[src/rtl/uart_pkg.sv]
// -----------------------------------------------------------------------------
// uart_pkg
//   Definitions shared by the UART receive and transmit blocks of the 8N1 link.
//   Contents:
//     DATA_BITS            - payload bits per frame (8N1 => 8)
//     DEFAULT_CLKS_PER_BIT - system clocks per serial bit (50 MHz / 9600 baud)
//     uart_state_e         - frame-level state encoding
//     half_bit()           - clock count to the centre of the start bit
// -----------------------------------------------------------------------------
package uart_pkg;

    localparam int DATA_BITS            = 8;
    localparam int DEFAULT_CLKS_PER_BIT = 5208;

    typedef enum logic [2:0] {
        WAIT_IDLE,  // waiting for the line to be seen high before arming
        IDLE,       // armed, looking for a start-bit falling edge
        START,      // timing out to the centre of the start bit
        DATA,       // sampling the payload bits, LSB first
        STOP        // sampling the stop bit
    } uart_state_e;

    // Integer division: for odd bit periods the start sample lands just
    // before the true centre, which still leaves margin on both sides.
    function automatic int half_bit(input int clks_per_bit);
        return clks_per_bit / 2;
    endfunction

endpackage

[src/rtl/uart_rx_if.sv]
// -----------------------------------------------------------------------------
// uart_rx_if
//   Bundles the serial input and the byte-level outputs of the UART receiver.
//   Signals:
//     rx          - serial line, idles high, asynchronous to the system clock
//     rx_data     - last correctly received byte
//     rx_done     - one-cycle strobe when rx_data is updated
//     busy        - a frame is being received
//     frame_error - one-cycle strobe when the stop bit was sampled low
//   Modports:
//     master - environment side: drives rx, consumes the byte outputs
//     slave  - receiver side: consumes rx, drives the byte outputs
// -----------------------------------------------------------------------------
interface uart_rx_if;
    import uart_pkg::*;

    logic                 rx;
    logic [DATA_BITS-1:0] rx_data;
    logic                 rx_done;
    logic                 busy;
    logic                 frame_error;

    modport master (
        output rx,
        input  rx_data,
        input  rx_done,
        input  busy,
        input  frame_error
    );

    modport slave (
        input  rx,
        output rx_data,
        output rx_done,
        output busy,
        output frame_error
    );

endinterface

[src/rtl/uart_rx_baud_counter.sv]
// -----------------------------------------------------------------------------
// baud_counter_RX
//   Free-running bit-period counter for the UART receiver. The owner clears
//   it on every state entry and every sample, so the ticks are always
//   measured from the most recent decision point.
//   Ports:
//     clk       - system clock, rising edge
//     reset     - asynchronous, active-high reset
//     clear     - synchronous clear; counter reads 0 in the next cycle
//     half_tick - count has reached HALF-1 (centre of the start bit)
//     full_tick - count has reached CLKS_PER_BIT-1 (one full bit period)
//   CLKS_PER_BIT must be at least 4 so HALF-1 and CLKS_PER_BIT-1 are distinct
//   non-zero counts.
// -----------------------------------------------------------------------------
module baud_counter_RX
    import uart_pkg::*;
#(
    parameter int CLKS_PER_BIT = DEFAULT_CLKS_PER_BIT
) (
    input  logic clk,
    input  logic reset,
    input  logic clear,
    output logic half_tick,
    output logic full_tick
);

    localparam int CNT_W = $clog2(CLKS_PER_BIT);

    localparam logic [CNT_W-1:0] HALF_LAST = CNT_W'(half_bit(CLKS_PER_BIT) - 1);
    localparam logic [CNT_W-1:0] FULL_LAST = CNT_W'(CLKS_PER_BIT - 1);

    logic [CNT_W-1:0] cnt;

    assign half_tick = (cnt == HALF_LAST);
    assign full_tick = (cnt == FULL_LAST);

    // Wrapping at the full count keeps the counter inside its range even in
    // states that do not clear it explicitly.
    // NOTE: sequential state is written with non-blocking assignments so every
    // flop samples pre-edge values, independent of process ordering.
    always_ff @(posedge clk or posedge reset) begin
        if (reset) begin
            cnt <= '0;
        end else if (clear || full_tick) begin
            cnt <= '0;
        end else begin
            cnt <= cnt + 1'b1;
        end
    end

endmodule

[src/rtl/uart_rx.sv]
// -----------------------------------------------------------------------------
// uart_rx
//   Receive end of the 8N1 serial link. The asynchronous line is brought into
//   the clock domain through a two-flop synchronizer, a falling edge arms the
//   start-bit check, and each bit is sampled at its centre using
//   baud_counter_RX. A good frame loads rx_data and pulses rx_done; a low
//   stop bit pulses frame_error and leaves rx_data untouched.
//   Ports:
//     clk   - system clock, rising edge
//     reset - asynchronous, active-high reset
//     bus   - uart_rx_if.slave: rx in; rx_data, rx_done, busy, frame_error out
//   Parameter:
//     CLKS_PER_BIT - system clocks per serial bit, at least 4
// -----------------------------------------------------------------------------
module uart_rx
    import uart_pkg::*;
#(
    parameter int CLKS_PER_BIT = DEFAULT_CLKS_PER_BIT
) (
    input  logic     clk,
    input  logic     reset,
    uart_rx_if.slave bus
);

    localparam logic [2:0] LAST_IDX = 3'(DATA_BITS - 1);

    // Synchronizer
    logic rx_meta;
    logic rx_s;

    // State machine
    uart_state_e state;
    uart_state_e state_next;

    // Datapath
    logic [2:0]           bit_idx;
    logic [DATA_BITS-1:0] shift_reg;

    // Baud counter interface
    logic cnt_clear;
    logic half_tick;
    logic full_tick;

    // Per-cycle decisions from the state machine
    logic shift_en;
    logic idx_clear;
    logic load_data;
    logic done_next;
    logic ferr_next;
    logic busy_next;

    // Registered outputs
    logic [DATA_BITS-1:0] rx_data_q;
    logic                 rx_done_q;
    logic                 busy_q;
    logic                 frame_error_q;

    // -------------------------------------------------------------------------
    // Two-flop synchronizer. Both flops reset low, so rx_s reads 0 straight
    // after reset; WAIT_IDLE keeps that from looking like a start bit.
    // -------------------------------------------------------------------------
    always_ff @(posedge clk or posedge reset) begin
        if (reset) begin
            rx_meta <= 1'b0;
            rx_s    <= 1'b0;
        end else begin
            rx_meta <= bus.rx;
            rx_s    <= rx_meta;
        end
    end

    baud_counter_RX #(
        .CLKS_PER_BIT (CLKS_PER_BIT)
    ) u_baud_counter (
        .clk       (clk),
        .reset     (reset),
        .clear     (cnt_clear),
        .half_tick (half_tick),
        .full_tick (full_tick)
    );

    // -------------------------------------------------------------------------
    // State register
    // -------------------------------------------------------------------------
    always_ff @(posedge clk or posedge reset) begin
        if (reset) begin
            state <= WAIT_IDLE;
        end else begin
            state <= state_next;
        end
    end

    // -------------------------------------------------------------------------
    // Next-state and control decode. The counter is held clear in both idle
    // states so the first cycle of START always sees a count of 0.
    // -------------------------------------------------------------------------
    // NOTE: every output of this block is given a default before the case so
    // no path leaves a signal unassigned, which would otherwise infer a latch.
    always_comb begin
        state_next = state;
        cnt_clear  = 1'b0;
        shift_en   = 1'b0;
        idx_clear  = 1'b0;
        load_data  = 1'b0;
        done_next  = 1'b0;
        ferr_next  = 1'b0;

        case (state)
            WAIT_IDLE: begin
                cnt_clear = 1'b1;
                if (rx_s) begin
                    state_next = IDLE;
                end
            end

            IDLE: begin
                cnt_clear = 1'b1;
                if (!rx_s) begin
                    state_next = START;
                end
            end

            START: begin
                if (half_tick) begin
                    cnt_clear = 1'b1;
                    if (!rx_s) begin
                        idx_clear  = 1'b1;
                        state_next = DATA;
                    end else begin
                        // Line back high at mid-start: a glitch, not a frame.
                        state_next = IDLE;
                    end
                end
            end

            DATA: begin
                if (full_tick) begin
                    cnt_clear = 1'b1;
                    shift_en  = 1'b1;
                    if (bit_idx == LAST_IDX) begin
                        state_next = STOP;
                    end
                end
            end

            STOP: begin
                if (full_tick) begin
                    cnt_clear = 1'b1;
                    if (rx_s) begin
                        load_data  = 1'b1;
                        done_next  = 1'b1;
                        state_next = IDLE;
                    end else begin
                        // A low stop bit may be a break or a stuck line: wait
                        // for it to go high before looking for another start.
                        ferr_next  = 1'b1;
                        state_next = WAIT_IDLE;
                    end
                end
            end

            default: begin
                state_next = WAIT_IDLE;
            end
        endcase

        // Registering busy from the next state makes it rise the cycle after
        // the start edge is seen and fall together with the end-of-frame strobe.
        busy_next = (state_next == START) || (state_next == DATA) ||
                    (state_next == STOP);
    end

    // -------------------------------------------------------------------------
    // Shift register, bit index and registered outputs
    // -------------------------------------------------------------------------
    always_ff @(posedge clk or posedge reset) begin
        if (reset) begin
            bit_idx       <= '0;
            shift_reg     <= '0;
            rx_data_q     <= '0;
            rx_done_q     <= 1'b0;
            busy_q        <= 1'b0;
            frame_error_q <= 1'b0;
        end else begin
            if (idx_clear) begin
                bit_idx <= '0;
            end else if (shift_en) begin
                bit_idx <= bit_idx + 1'b1;
            end

            // LSB arrives first, so bit_idx addresses the payload directly.
            if (shift_en) begin
                shift_reg[bit_idx] <= rx_s;
            end

            if (load_data) begin
                rx_data_q <= shift_reg;
            end

            rx_done_q     <= done_next;
            frame_error_q <= ferr_next;
            busy_q        <= busy_next;
        end
    end

    assign bus.rx_data     = rx_data_q;
    assign bus.rx_done     = rx_done_q;
    assign bus.busy        = busy_q;
    assign bus.frame_error = frame_error_q;

endmodule

[src/flat_wrapper.sv]
// flat-port wrapper written by rule: the top's interface ports become plain ports
module uart_rx_flat import uart_pkg::*;
#(
    parameter int CLKS_PER_BIT = DEFAULT_CLKS_PER_BIT
)
  (clk, reset, bus_rx, bus_rx_data, bus_rx_done, bus_busy, bus_frame_error);
  uart_rx_if bus_i ();
  input  logic clk;
  input  logic reset;
  input wire logic [$bits(bus_i.rx)-1:0] bus_rx;
  output wire logic [$bits(bus_i.rx_data)-1:0] bus_rx_data;
  output wire logic [$bits(bus_i.rx_done)-1:0] bus_rx_done;
  output wire logic [$bits(bus_i.busy)-1:0] bus_busy;
  output wire logic [$bits(bus_i.frame_error)-1:0] bus_frame_error;
  assign bus_i.rx = bus_rx;
  assign bus_rx_data = bus_i.rx_data;
  assign bus_rx_done = bus_i.rx_done;
  assign bus_busy = bus_i.busy;
  assign bus_frame_error = bus_i.frame_error;
  uart_rx #(.CLKS_PER_BIT(CLKS_PER_BIT)) u_core (.clk(clk), .reset(reset), .bus(bus_i));
endmodule
[config.mk]
export PLATFORM = asap7
export DESIGN_NAME = uart_rx_flat
export DESIGN_NICKNAME = d
export VERILOG_FILES = /design/src/rtl/uart_pkg.sv /design/src/rtl/uart_rx_if.sv /design/src/rtl/uart_rx_baud_counter.sv /design/src/rtl/uart_rx.sv /design/src/flat_wrapper.sv
export SDC_FILE = /design/constraint.sdc
export NUM_CORES = 1
export LEC_CHECK = 0
export ABC_CLOCK_PERIOD_IN_PS = 240
export BUFFER_PORTS_ARGS = -buffer_cell BUFx2_ASAP7_75t_R
export CAP_MARGIN = 20
export CORE_ASPECT_RATIO = 1.1
export CORE_MARGIN = 1.2
export CORE_UTILIZATION = 52
export CORNER = BC
export DETAILED_ROUTE_END_ITERATION = 6
export GPL_ROUTABILITY_DRIVEN = 0
export PLACE_DENSITY = 0.72
export SETUP_SLACK_MARGIN = 30.0
export SLEW_MARGIN = 25
export SYNTH_ARGS = -nofsm -noshare
export SYNTH_HDL_FRONTEND = slang
export SYNTH_SLANG_ARGS = --single-unit
[constraint.sdc]
# times in ps, capacitances in fF
create_clock -name clk -period 240 [get_ports clk]
set_input_delay 0 -clock clk [delete_from_list [all_inputs] [get_ports clk]]
set_output_delay 0 -clock clk [all_outputs]
set_load 0.5 [all_outputs]
## Word-level counts from Yosys, hierarchy flattened

Cells that the tools add are included.

| operators by class | value |
|---|---|
| add/subtract/negate cells | 2 |
| magnitude comparators | 2 |
| eq/ne operators | 10 |
| muxes and demuxes | 27 |
| reductions and logical operators | 8 |

Operators with widths:

| cell | number |
|---|---|
| $mux 3 | 8 |
| $pmux 3 s5 | 1 |
| $add 13x1->13 const B | 1 |
| $eq 13x12->1 const B | 1 |
| $eq 13x13->1 const B | 1 |
| $mux 1 | 13 |
| $mux 13 | 1 |
| $eq 3x2->1 const B | 4 |
| $eq 3x3->1 const B | 3 |
| $bwmux 8 | 1 |
| $lt 3x4->1 const B | 1 |
| $reduce_or 2->1 | 2 |
| $add 3x1->3 const B | 1 |
| $demux 1 s3 | 1 |
| $eq 3x1->1 const B | 1 |
| $ge 3x1->1 const B | 1 |
| $logic_not 3->1 | 1 |
| $logic_or 1x1->1 | 3 |
| $pmux 1 s3 | 1 |
| $mux 2 | 1 |
| $reduce_bool 2->1 | 1 |
| $logic_and 1x1->1 | 1 |

| word-level totals | value |
|---|---|
| register bits | 40 |
| input bits | 3 |
| output and inout port bits | 11 |
| word-level logic and storage cells | 59 |

## Depth between registers and ports, before layout

Gate-level depths: netlist (run 1).

| logic depth | value |
|---|---|
| depth after elaboration | 7 |
| gate-level depth with buffers | 6 |
| depth with buffers taken out | 4 |

## Modules after synthesis

From an unflattened synthesis (run 1), not the netlist that was laid out.

| second synthesis, totals | value |
|---|---|
| cell total of the unflattened synthesis | 200 |
| area total of the unflattened synthesis | 30.122 um2 |

Modules (own cells, without submodules):

| module | instances | cells each | area each (um2) | sequential area each (um2) |
|---|---|---|---|---|
| uart_rx | 1 | 133 | 20.091 | 10.235 |
| baud_counter_RX | 1 | 67 | 10.031 | 4.928 |

## Worst setup path after synthesis (run 1)

Ideal clock, no wire load.

| timing path | value |
|---|---|
| kind | reg2reg |
| start | reg u_core.u_baud_counter.cnt[0] |
| end | reg u_core.shift_reg[0] |
| setup time | 15.0 ps |
| arrival | 185.0 ps |
| required time | 225.0 ps |
| slack | 40.0 ps |
| stages on the path, launching flop included | 7 |
| path buffers | 2 |
| period minus slack after synthesis | 200.0 ps |
| cells stage by stage | DFFASRHQNx1 -> BUFx4f -> OR3x1 -> OR5x1 -> BUFx3 -> OR5x1 -> AOI21x1 |

| between the ends | value |
|---|---|
| word-level cells in the longest chain between the ends | 3 |

Ends and longest elaborated chain:

| element | line | source |
|---|---|---|
| from (decl) | uart_rx_baud_counter.sv:32 | `logic [CNT_W-1:0] cnt;` |
| from (signal assigned) | uart_rx_baud_counter.sv:47 | `cnt <= cnt + 1'b1;` |
| $eq 13x13->1 | uart_rx_baud_counter.sv:35 | `assign full_tick = (cnt == FULL_LAST);` |
| $mux 1 | uart_rx.sv:137 | `if (full_tick) begin` |
| $mux 1 | uart_rx.sv:108 | `case (state)` |
| to (signal, indexed assignment) | uart_rx.sv:193 | `shift_reg[bit_idx] <= rx_s;` |
| to (decl) | uart_rx.sv:37 | `logic [DATA_BITS-1:0] shift_reg;` |

No other way between the ends.
A chain may end at the register's enable or synchronous reset.

## Worst setup path after layout (run 1)

| timing path | value |
|---|---|
| start | reg u_core.u_baud_counter.cnt[1] |
| end | reg u_core.bit_idx[1] |

| between the ends | value |
|---|---|
| word-level cells in the longest chain between the ends | 4 |
| elaborated cells on any way between the ends | 8 |
| classes of those cells | 2 x eq/ne; 5 x mux; 1 x reduce/logical |

Ends and longest elaborated chain:

| element | line | source |
|---|---|---|
| $eq 13x12->1 / $eq 13x13->1 (equally long branches) | uart_rx_baud_counter.sv:34, uart_rx_baud_counter.sv:35 |  |
| $mux 1 (on tied branches) | uart_rx.sv:124, uart_rx.sv:137 |  |
| $mux 1 | uart_rx.sv:108 |  |
| $mux 3 / $reduce_bool 2->1 (equally long branches) | -- |  |
| to (signal assigned) | uart_rx.sv:188 | `bit_idx <= bit_idx + 1'b1;` |
| to (decl) | uart_rx.sv:36 | `logic [2:0] bit_idx;` |

Several ways; a longest one is shown, not always the timed one.

==> impl_metrics.csv, run 1 <==
group,metric,value,unit
yosys,synth_area_per_cell,0.142,um^2
yosys,synth_top_area_frac,0.471,
job,maxCapViolCount,0,
timing,fin_crit_sh,0.885,
setup_path,cp_max_fo,21,
yosys,synth-compound-area-share,0.0956,
setup_path,path_buf_inv,1,
setup_path,cp_cell_sequence,"OR3x1 -> OR5x1 -> BUFx6f -> OR5x1 -> OA211x2",
yosys,syn-instance-count,227,
power,ir_worst_vdd,5320,uV
route,detail-route-antenna-nets,0,
cts,htreeDepth,2,
yosys,synthSimpleGateAreaFrac,0.319,
floorplan,initial_core_util,0.533,
setup_path,critical_path.max_stage_delay,57,ps
cts,ctsRootBufferMaster,"BUFx2",
yosys,synth_fa_ha_area_frac,0,
setup_path,worst-r2r-setup-slack,28,ps
global_route,grt_use_total,0.0718,
cells_and_area,largest_register_ffs,13,
timing,drv_slew,0,
setup_path,slowest_stage,"DFFASRHQNx1",
timing,timing.fmax,4710,MHz
yosys,ys.flop_type,"DFFASRHQNx1",
setup_path,cp.required,276,ps
global_route,grt_pass1_vias,2192,
global_route,grt_pass1_wl,984,um
timing,hold_viol_final,0,
hold_path,hold_path.class,"in2reg",
yosys,synth_warnings,1,
status,run_status,"finished, final reports clean",
timing,period_minus_slack,212,ps
floorplan,die_area,105,um^2
placement,dpl.hpwl,407,um
yosys,yosysMostFrequentCell,"DFFASRHQNx1",
cells_and_area,diodes,0,
hold_path,hold_path_end,"u_core.rx_meta",
route,first_iter_violations,43,
cells_and_area,area_growth,19.8,%
power,p_leak,18.6,nW
global_route,grt_start_max_net_pins,41,
route,route.detailed.drc,0,
setup_path,crit_top_cell,"OR5x1",
setup_path,start_kind,"flop",
yosys,synth_comb_area_leader,"simple AND/OR/NAND/NOR gates",
setup_path,crit_type,"reg2reg",
setup_path,worst_r2r_endpoint,"u_core.bit_idx[1]",
cts,insertion_delay,41,ps
route,drt_first_pass_iters,4,
timing,rsz0062_at_grt,"yes",
yosys,async_flop_share,1.00,
cells_and_area,drive_above_1_share,0.241,
yosys,synth-xor-area-share,0.0199,
yosys,yosys.cell_types.count,27,
setup_path,end_kind,"flop",
hold_path,min_from,"bus_rx",
timing,skew,5.33,ps
cts,cts_buffers,5,
cts,cts_tree,"built",
route,routedWlPerCell,1.70,um
floorplan,die_h,10.7,um
hold_path,whs_path_depth,5,
setup_path,timing.rr.start,"u_core.u_baud_counter.cnt[1]",
yosys,synth_common_cells,"DFFASRHQNx1 (40), INVx1 (36), OR4x1 (19)",
power,totalPowerFinal,0.592,mW
global_route,gr-total-overflow,0,
timing,setup_viol,0,
cts,clkTransAtPathRegs,29,ps
yosys,synth_area_leaders,"DFFASRHQNx1 (47%), OR4x1 (6.0%), OR5x1 (5.1%)",
placement,io_buffers,13,
yosys,synth_top_cell_by_area,"DFFASRHQNx1",
route,routed_wl,605,um
power,power_density,15400,nW/um^2
route,vias,2420,
floorplan,core_region_area,60.4,um^2
yosys,ys_ff_latch,40,
setup_path,cp.arrival,248,ps
floorplan,rows,30,
yosys,synth-seq-area-share,0.471,
timing,max-slew-margin-rel,0.706,
cts,cts.path.max_buffers,2,
timing,worst_pin_slew,94.1,ps
setup_path,reg2reg_depth,5,
cells_and_area,nNetsFinal,297,
floorplan,die_w,9.90,um
route,via_per_inst,6.82,
cts,cts.sinks,40,
setup_path,critical_path.top_delay_family,"simple AND/OR/NAND/NOR gates",
yosys,syn_area,32.2,um^2
timing,fin_setup_tns,0,ps
floorplan,ios,14,
per-stage QoR:
stage | cells | setup slack [ps] | hold WS (ps) | instance area [um^2] | utilization
2_1_floorplan | 266 | 40.0 | -9.97 | 33.9 | -
3_3_place_gp | 330 | 22.3 | 1.05 | 35.9 | 0.594
3_5_place_dp | 330 | 19.1 | 1.19 | 35.9 | 0.594
4_1_cts | 354 | 29.6 | 3.33 | 38.4 | 0.636
5_1_grt | 355 | 25.3 | 2.72 | 38.5 | 0.639
6_report | 355 | 27.7 | 4.47 | 38.5 | 0.639
kinds of logic after synthesis:
group | after synthesis
and+or+nand+nor | 102
xor gates and xnor gates | 4
other | 1
DFF | 40
buffers and inverters | 53
AOI/OAI and AO/OA | 27
worst max path at each step:
stage,start,endpoint,cells after the start
after floorplan,u_core.u_baud_counter.cnt[0],u_core.shift_reg[0],6
after global routing,u_core.u_baud_counter.cnt[1],u_core.bit_idx[1],5
after global placement,u_core.u_baud_counter.cnt[0],u_core.bit_idx[1],5
final,u_core.u_baud_counter.cnt[1],u_core.bit_idx[1],5
after detailed placement,u_core.u_baud_counter.cnt[0],u_core.bit_idx[1],5
after CTS,u_core.u_baud_counter.cnt[1],u_core.bit_idx[1],5
layout make-up:
type | instances | area (um^2)
fillers | 342 | 21.8
clock buffers | 8 | 1.01
well taps | 60 | 1.75
inverters | 36 | 1.57
tie cells | 40 | 1.75
repair buffers | 38 | 3.13
multi-input cells | 133 | 14.2
flip-flops and latches | 40 | 15.2
power by group:
group | switching, mW | internal (mW) | total (mW)
logic | 0.0994 | 0.0940 | 0.193
registers | 0.0271 | 0.185 | 0.212
clock network | 0.0838 | 0.103 | 0.187
cell usage in the layout, fill, tap and decap left out, types with 2 or more instances in the layout:
| cell | synthesis | final |
|---|---|---|
| AND3x1 | 15 | 15 |
| AND4x1 | 13 | 13 |
| AND5x1 | 11 | 10 |
| AOI21x1 | 6 | 6 |
| BUFx12 | 0 | 2 |
| BUFx2 | 11 | 24 |
| BUFx3 | 4 | 17 |
| DFFASRHQNx1 | 40 | 40 |
| INVx1 | 36 | 36 |
| NAND2x1 | 11 | 11 |
| NOR2x1 | 2 | 2 |
| NOR3x1 | 2 | 2 |
| OA211x2 | 3 | 3 |
| OA21x2 | 12 | 12 |
| OAI21x1 | 3 | 3 |
| OR2x2 | 2 | 2 |
| OR3x1 | 12 | 11 |
| OR4x1 | 19 | 19 |
| OR5x1 | 14 | 14 |
| TIEHIx1 | 1 | 40 |
| XNOR2x2 | 3 | 3 |
worst reg2reg max path: cells and delay by family, from the launching register on:
kind	cells	stage delay, ps
AND/OR/NAND/NOR	3	104
AO/OA/AOI/OAI	1	26
flip-flops	1	57
buffers and inverters	1	20
metal layers:
metal	GRT usage	vias to the layer above	routed length, um
M1	-	920	-
M2	0.143	1351	211
M3	0.160	128	333
M4	0.0195	21	39
M5	0.0254	0	20
M6	0	0	0
M7	0	-	0
timing repair:
| action | 4_1_cts | 5_1_grt |
|---|---|---|
| setup buffers | 10 | 1 |
| pin swaps | 1 | 2 |
| resized for setup | 1 | 5 |
| hold buffers | 6 | 0 |
| hold endpoints to repair | 41 | 0 |
| endpoints found under the setup margin | 24 | 27 |
(Power assumes the default switching activity.)
==> run 2, diff against run 1 <==
--- a/config.mk
+++ b/config.mk
@@ -5,6 +5,7 @@
 export SDC_FILE = /design/constraint.sdc
 export NUM_CORES = 1
 export LEC_CHECK = 0
+export ABC_AREA = 1
 export ABC_CLOCK_PERIOD_IN_PS = 240
 export BUFFER_PORTS_ARGS = -buffer_cell BUFx2_ASAP7_75t_R
 export CAP_MARGIN = 20
@@ -14,7 +15,7 @@
 export CORNER = BC
 export DETAILED_ROUTE_END_ITERATION = 6
 export GPL_ROUTABILITY_DRIVEN = 0
-export PLACE_DENSITY = 0.72
+export PLACE_DENSITY = 0.71
 export SETUP_SLACK_MARGIN = 30.0
 export SLEW_MARGIN = 25
 export SYNTH_ARGS = -nofsm -noshare
==> impl_metrics.csv, run 2 <==
group,metric,value,unit
yosys,synth_common_cells,"INVx1 (45), DFFASRHQNx1 (40), NOR2x1 (40)",
setup_path,worst_r2r_endpoint,"u_core.u_baud_counter.cnt[8]",
yosys,synth_warnings,1,
hold_path,min_from,"bus_rx",
cts,ctsRootBufferMaster,"BUFx2",
floorplan,ios,14,
timing,hold_viol_final,0,
setup_path,crit_top_cell,"NOR2x2",
setup_path,crit_type,"reg2reg",
timing,drv_slew,0,
cts,cts_buffers,5,
cts,cts_tree,"built",
yosys,syn_area,38.2,um^2
yosys,ys_ff_latch,40,
yosys,async_flop_share,1.00,
setup_path,critical_path.max_stage_delay,65,ps
hold_path,hold_path_end,"u_core.rx_meta",
setup_path,worst-r2r-setup-slack,37,ps
route,vias,2345,
yosys,synth_area_leaders,"DFFASRHQNx1 (40%), NOR2x1 (9.2%), INVx1 (5.2%)",
power,p_switching,0.238,mW
setup_path,cp_cell_sequence,"NOR3x2 -> NAND3x1 -> NOR2x2 -> NOR2x2 -> NAND2x2 -> AOI21x1",
route,via_per_inst,5.78,
cts,htreeDepth,2,
cts,insertion_delay,39,ps
placement,io_buffers,13,
route,route.detailed.drc,0,
yosys,syn-instance-count,275,
cts,clkTransAtPathRegs,26,ps
global_route,gr-total-overflow,0,
timing,skew,3.48,ps
placement,dpl_cell_area,42.2,um^2
yosys,synth_area_per_cell,0.139,um^2
power,intPower,0.331,mW
global_route,grt_start_max_net_pins,41,
timing,timing.fmax,4920,MHz
route,wl_m3,349,um
floorplan,rows,32,
floorplan,initial_core_util,0.546,
route,routed_wl,605,um
timing,fin_setup_tns,0,ps
floorplan,core_region_area,70.0,um^2
cells_and_area,final_cell_area,43.9,um^2
yosys,synth_top_cell_by_area,"DFFASRHQNx1",
global_route,grt_pass1_vias,2249,
power,p_leak,20.9,nW
cells_and_area,largest_register_ffs,13,
global_route,grt_use_total,0.0687,
setup_path,cp_max_fo,9,
route,wl_m4,32,um
timing,worst_pin_slew,93.5,ps
hold_path,whs_path_depth,5,
placement,dpl.hpwl,472,um
power,power.share.clock,0.246,
power,power_density,13000,nW/um^2
floorplan,die_area,120,um^2
timing,max-slew-margin-rel,0.708,
timing,setup_viol,0,
cells_and_area,stdcell_count,406,
global_route,grt_pass1_wl,1.04,mm
setup_path,slowest_stage,"DFFASRHQNx1",
cells_and_area,final_util,0.627,
cells_and_area,final_common_cell,"INVx1",
power,switching_share,0.418,
setup_path,cp.required,266,ps
cells_and_area,area_growth,14.8,%
setup_path,start_kind,"flop",
job,maxCapViolCount,0,
cells_and_area,nNetsFinal,345,
status,run_status,"finished, final reports clean",
setup_path,timing.rr.start,"u_core.u_baud_counter.cnt[2]",
power,p_seq_frac,0.372,
cts,cts.sinks,40,
route,detail-route-antenna-nets,0,
route,routedWlPerCell,1.49,um
yosys,yosysMostFrequentCell,"INVx1",
setup_path,end_kind,"flop",
cells_and_area,diodes,0,
setup_path,reg2reg_depth,6,
cells_and_area,final_cell_mix,"INVx1 (45), NOR2x1 (40), DFFASRHQNx1 (40), TIEHIx1 (40), BUFx2 (25)",
timing,fin_crit_sh,0.847,
hold_path,hold_path.class,"in2reg",
floorplan,die_h,11.4,um
yosys,synth_top_area_frac,0.397,
floorplan,die_w,10.6,um
placement,place_inst,388,
yosys,yosys.cell_types.count,28,
yosys,synth-seq-area-share,0.397,
setup_path,cp.arrival,229,ps
timing,period_minus_slack,203,ps
cts,cts-resized-gates,0,
timing,rsz0062_at_grt,"no",
power,ir_worst_vdd,3860,uV
route,first_iter_violations,31,
power,pwr-share-comb,0.383,
cts,cts.path.max_buffers,2,
route,m2_length,209,um
route,drt_first_pass_iters,2,
cells_and_area,drive_above_1_share,0.240,
yosys,ys.flop_type,"DFFASRHQNx1",
[run 2: cell count changes in the layout (fill, tap and decap cells not counted), moves of 11 or more]
cell / change
OR4x1: -15
OR5x1: -14
OR3x1: -11
NOR2x1: +38
[run 2: timing repair]
item | 4_1_cts | 5_1_grt
endpoints found under the hold margin | 41 | 0
setup buffers | 0 | 5
hold buffers | 6 | 0
endpoints found under the setup margin | 0 | 7
[run 2: cell families (layout without fill, tap and decap cells)]
| family | count (synthesis) | in the layout | synth area share |
|---|---|---|---|
| simple gates | 126 | 126 | 0.375 |
| buf+inv | 63 | 91 | 0.0939 |
| compound gates | 41 | 41 | 0.116 |
| flops | 40 | 40 | 0.397 |
| xor+xnor | 4 | 4 | 0.0168 |
| other cells | 1 | 40 | 0.00114 |
[run 2: metrics by stage]
step	setup slack, ps	hold slack (ps)	total power [mW]
floorplan	51.6	-9.97	0.399
global placement	40.9	1.04	0.415
detailed placement	39.7	1.27	0.416
CTS	36.0	4.26	0.555
global route	30.2	3.42	0.589
finish	36.6	5.51	0.569
[run 2: power by group through the flow]
stage                     logic (mW)  clock network, mW  registers [mW]
final                          0.218              0.140           0.212
after global routing           0.229              0.147           0.213
after CTS                      0.193              0.141           0.221
after detailed placement       0.190                  0           0.226
after global placement         0.190                  0           0.225
after floorplan                0.180                  0           0.219
[run 2: metal layers]
layer | track usage | part of all wire | vias to the layer above
M1 | - | - | 943
M2 | 0.132 | 0.35 | 1302
M3 | 0.162 | 0.58 | 87
M4 | 0.0165 | 0.053 | 13
M5 | 0.0192 | 0.021 | 0
M6 | 0 | 0 | 0
M7 | 0 | 0 | -
[run 2: critical path: cells and delay by family (launching register included)]
family	cells	cell delay (ps)
flip-flops	1	65
AND/OR/NAND/NOR	5	106
AO/OA/AOI/OAI	1	14
[run 2: worst max path at each step]
stage,from,end,slack (ps),depth (start not counted)
2_1_floorplan,u_core.u_baud_counter.cnt[0],u_core.u_baud_counter.cnt[12],52,7
3_3_place_gp,u_core.u_baud_counter.cnt[0],u_core.u_baud_counter.cnt[9],41,7
3_5_place_dp,u_core.u_baud_counter.cnt[3],u_core.u_baud_counter.cnt[8],40,7
4_1_cts,u_core.u_baud_counter.cnt[3],u_core.u_baud_counter.cnt[8],36,7
5_1_grt,u_core.u_baud_counter.cnt[2],u_core.u_baud_counter.cnt[8],30,6
6_report,u_core.u_baud_counter.cnt[2],u_core.u_baud_counter.cnt[8],37,6
[run 2: cell type report]
| cell class | count | area (um^2) |
|---|---|---|
| Multi-Input combinational cell | 171 | 19.4 |
| Sequential cell | 40 | 15.2 |
| Timing Repair Buffer | 30 | 2.46 |
| Fill cell | 404 | 26.1 |
| Clock buffer | 7 | 0.671 |
| Tap cell | 64 | 1.87 |
| Inverter | 54 | 2.55 |
| Tie cell | 40 | 1.75 |
==> run 3, diff against run 2 <==
--- a/config.mk
+++ b/config.mk
@@ -6,7 +6,7 @@
 export NUM_CORES = 1
 export LEC_CHECK = 0
 export ABC_AREA = 1
-export ABC_CLOCK_PERIOD_IN_PS = 240
+export ABC_CLOCK_PERIOD_IN_PS = 215
 export BUFFER_PORTS_ARGS = -buffer_cell BUFx2_ASAP7_75t_R
 export CAP_MARGIN = 20
 export CORE_ASPECT_RATIO = 1.1
==> constraint.sdc (replaced) <==
# times in ps, capacitances in fF
create_clock -name clk -period 215 [get_ports clk]
set_input_delay 0 -clock clk [delete_from_list [all_inputs] [get_ports clk]]
set_output_delay 0 -clock clk [all_outputs]
set_load 0.5 [all_outputs]
==> impl_metrics.csv, run 3 (synthesis results as in run 2) <==
group,metric,value,unit
power,ir_worst_vdd,4380,uV
power,pwr-share-comb,0.427,
setup_path,end_kind,"flop",
cells_and_area,final_cell_mix,"INVx1 (44), NOR2x1 (40), DFFASRHQNx1 (40), TIEHIx1 (40), BUFx3 (36)",
setup_path,start_kind,"flop",
setup_path,slowest_stage,"DFFASRHQNx1",
cells_and_area,diodes,0,
power,totalPowerFinal,0.685,mW
job,maxCapViolCount,0,
setup_path,critical_path.max_stage_delay,61,ps
cts,cts.sinks,40,
cts,insertion_delay,40,ps
placement,io_buffers,13,
route,detail-route-antenna-nets,0,
timing,max-slew-margin-rel,0.714,
setup_path,cp.required,244,ps
timing,period_minus_slack,187,ps
setup_path,cp_max_fo,7,
cts,htreeDepth,2,
route,wl_m3,361,um
timing,fin_crit_sh,0.871,
setup_path,cp_cell_sequence,"INVx2 -> NOR2x1 -> NAND3x1 -> NOR2x2 -> NOR2x2 -> NAND2x2 -> AOI21x1",
setup_path,timing.rr.start,"u_core.u_baud_counter.cnt[9]",
route,via_per_inst,5.61,
cells_and_area,final_util,0.680,
cts,cts.path.max_buffers,2,
global_route,grt_use_total,0.0706,
floorplan,rows,32,
global_route,grt_pass1_wl,1.08,mm
timing,drv_slew,0,
cells_and_area,drive_above_1_share,0.322,
cts,ctsRootBufferMaster,"BUFx2",
power,p_leak,26.4,nW
route,first_iter_violations,30,
floorplan,die_h,11.4,um
power,p_seq_frac,0.333,
placement,dpl.hpwl,470,um
global_route,grt_pass1_vias,2400,
floorplan,die_w,10.6,um
cts,cts_buffers,5,
setup_path,crit_top_cell,"NOR2x2",
route,vias,2469,
route,drt_first_pass_iters,2,
cells_and_area,area_growth,24.5,%
floorplan,ios,14,
setup_path,worst_r2r_endpoint,"u_core.u_baud_counter.cnt[11]",
floorplan,die_area,120,um^2
power,switching_share,0.417,
timing,skew,3.50,ps
cts,clkTransAtPathRegs,27,ps
floorplan,initial_core_util,0.546,
timing,setup_slack,27.6,ps
timing,hold_viol_final,0,
power,p_switching,0.286,mW
cells_and_area,largest_register_ffs,13,
timing,rsz0062_at_grt,"yes",
route,wl_m4,39,um
setup_path,cp.arrival,216,ps
timing,setup_viol,0,
route,route.detailed.drc,0,
placement,pre_cts_slack,16.4,ps
cells_and_area,final_common_cell,"INVx1",
setup_path,crit_start,"u_core.u_baud_counter.cnt[9]",
setup_path,critPathCapture,"u_core.u_baud_counter.cnt[11]",
route,m2_length,221,um
route,routed_wl,637,um
timing,worst_pin_slew,91.6,ps
global_route,grt_start_max_net_pins,41,
floorplan,core_region_area,70.0,um^2
setup_path,worst-r2r-setup-slack,28,ps
cts,cts_tree,"built",
cells_and_area,nNetsFinal,378,
hold_path,min_from,"bus_rx",
timing,hold_slack,3.82,ps
setup_path,crit_type,"reg2reg",
power,intPower,0.399,mW
hold_path,hold_path.class,"in2reg",
timing,fin_setup_tns,0,ps
route,routedWlPerCell,1.45,um
global_route,gr-total-overflow,0,
status,run_status,"finished, final reports clean",
timing,timing.fmax,5340,MHz
power,power_density,14400,nW/um^2
setup_path,reg2reg_depth,7,
power,power.share.clock,0.240,
## run 3: changes by cell type in the layout (fill, tap and decap cells not counted), moves of 3 or more
| cell | delta |
|---|---|
| BUFx3 | +27 |
| BUFx6f | +5 |
| NAND2x2 | +4 |
| NAND2x1 | -3 |
## run 3: worst min-delay path by stage
stage               cells after the start              to  slack [ps]
floorplan                               0  u_core.rx_meta         -10
global placement                        1  u_core.rx_meta           1
detailed placement                      1  u_core.rx_meta           1
CTS                                     5  u_core.rx_meta           2
global route                            5  u_core.rx_meta           2
finish                                  5  u_core.rx_meta           4
## run 3: metrics by stage
stage / std cells / cell area, um^2
6_report: 440 / 47.6
5_1_grt: 440 / 47.6
4_1_cts: 432 / 46.5
3_5_place_dp: 395 / 42.8
3_3_place_gp: 395 / 42.8
2_1_floorplan: 314 / 39.9
## run 3: worst max-delay path: cells and delay by family (launching register included)
family                 cells  cell delay (ps)
flip-flops                 1               61
AO/OA/AOI/OAI              1               13
AND/OR/NAND/NOR            5               83
buffers and inverters      1               15
## run 3: cell type report
type                    instances  area [um^2]
repair buffers                 62         5.55
multi-input cells             172         19.9
clock inverters                 1       0.0729
tie cells                      40         1.75
fillers                       369         22.4
flip-flops and latches         40         15.2
clock buffers                   7        0.671
inverters                      54         2.58
well taps                      64         1.87
## run 3: routing by layer
layer | share of wire | global-route usage | up-vias
M7 | 0 | 0 | -
M6 | 0 | 0 | 0
M5 | 0.022 | 0.0189 | 0
M4 | 0.061 | 0.0155 | 13
M3 | 0.57 | 0.168 | 104
M2 | 0.35 | 0.136 | 1342
M1 | - | - | 1010
## run 3: power by group through the flow
stage / registers (mW) / clock network (mW) / logic, mW
3_5_place_dp: 0.249 / 0 / 0.223
2_1_floorplan: 0.245 / 0 / 0.201
3_3_place_gp: 0.248 / 0 / 0.223
5_1_grt: 0.229 / 0.174 / 0.305
4_1_cts: 0.228 / 0.166 / 0.277
6_report: 0.228 / 0.165 / 0.293
## run 3: timing repair
| item | 4_1_cts | 5_1_grt |
|---|---|---|
| endpoints found under the hold margin | 41 | 0 |
| hold buffers | 6 | 0 |
| cloned | 1 | 0 |
| endpoints found under the setup margin | 34 | 34 |
| setup buffers | 22 | 8 |
| pin swaps | 15 | 23 |
| gates resized for setup | 4 | 8 |
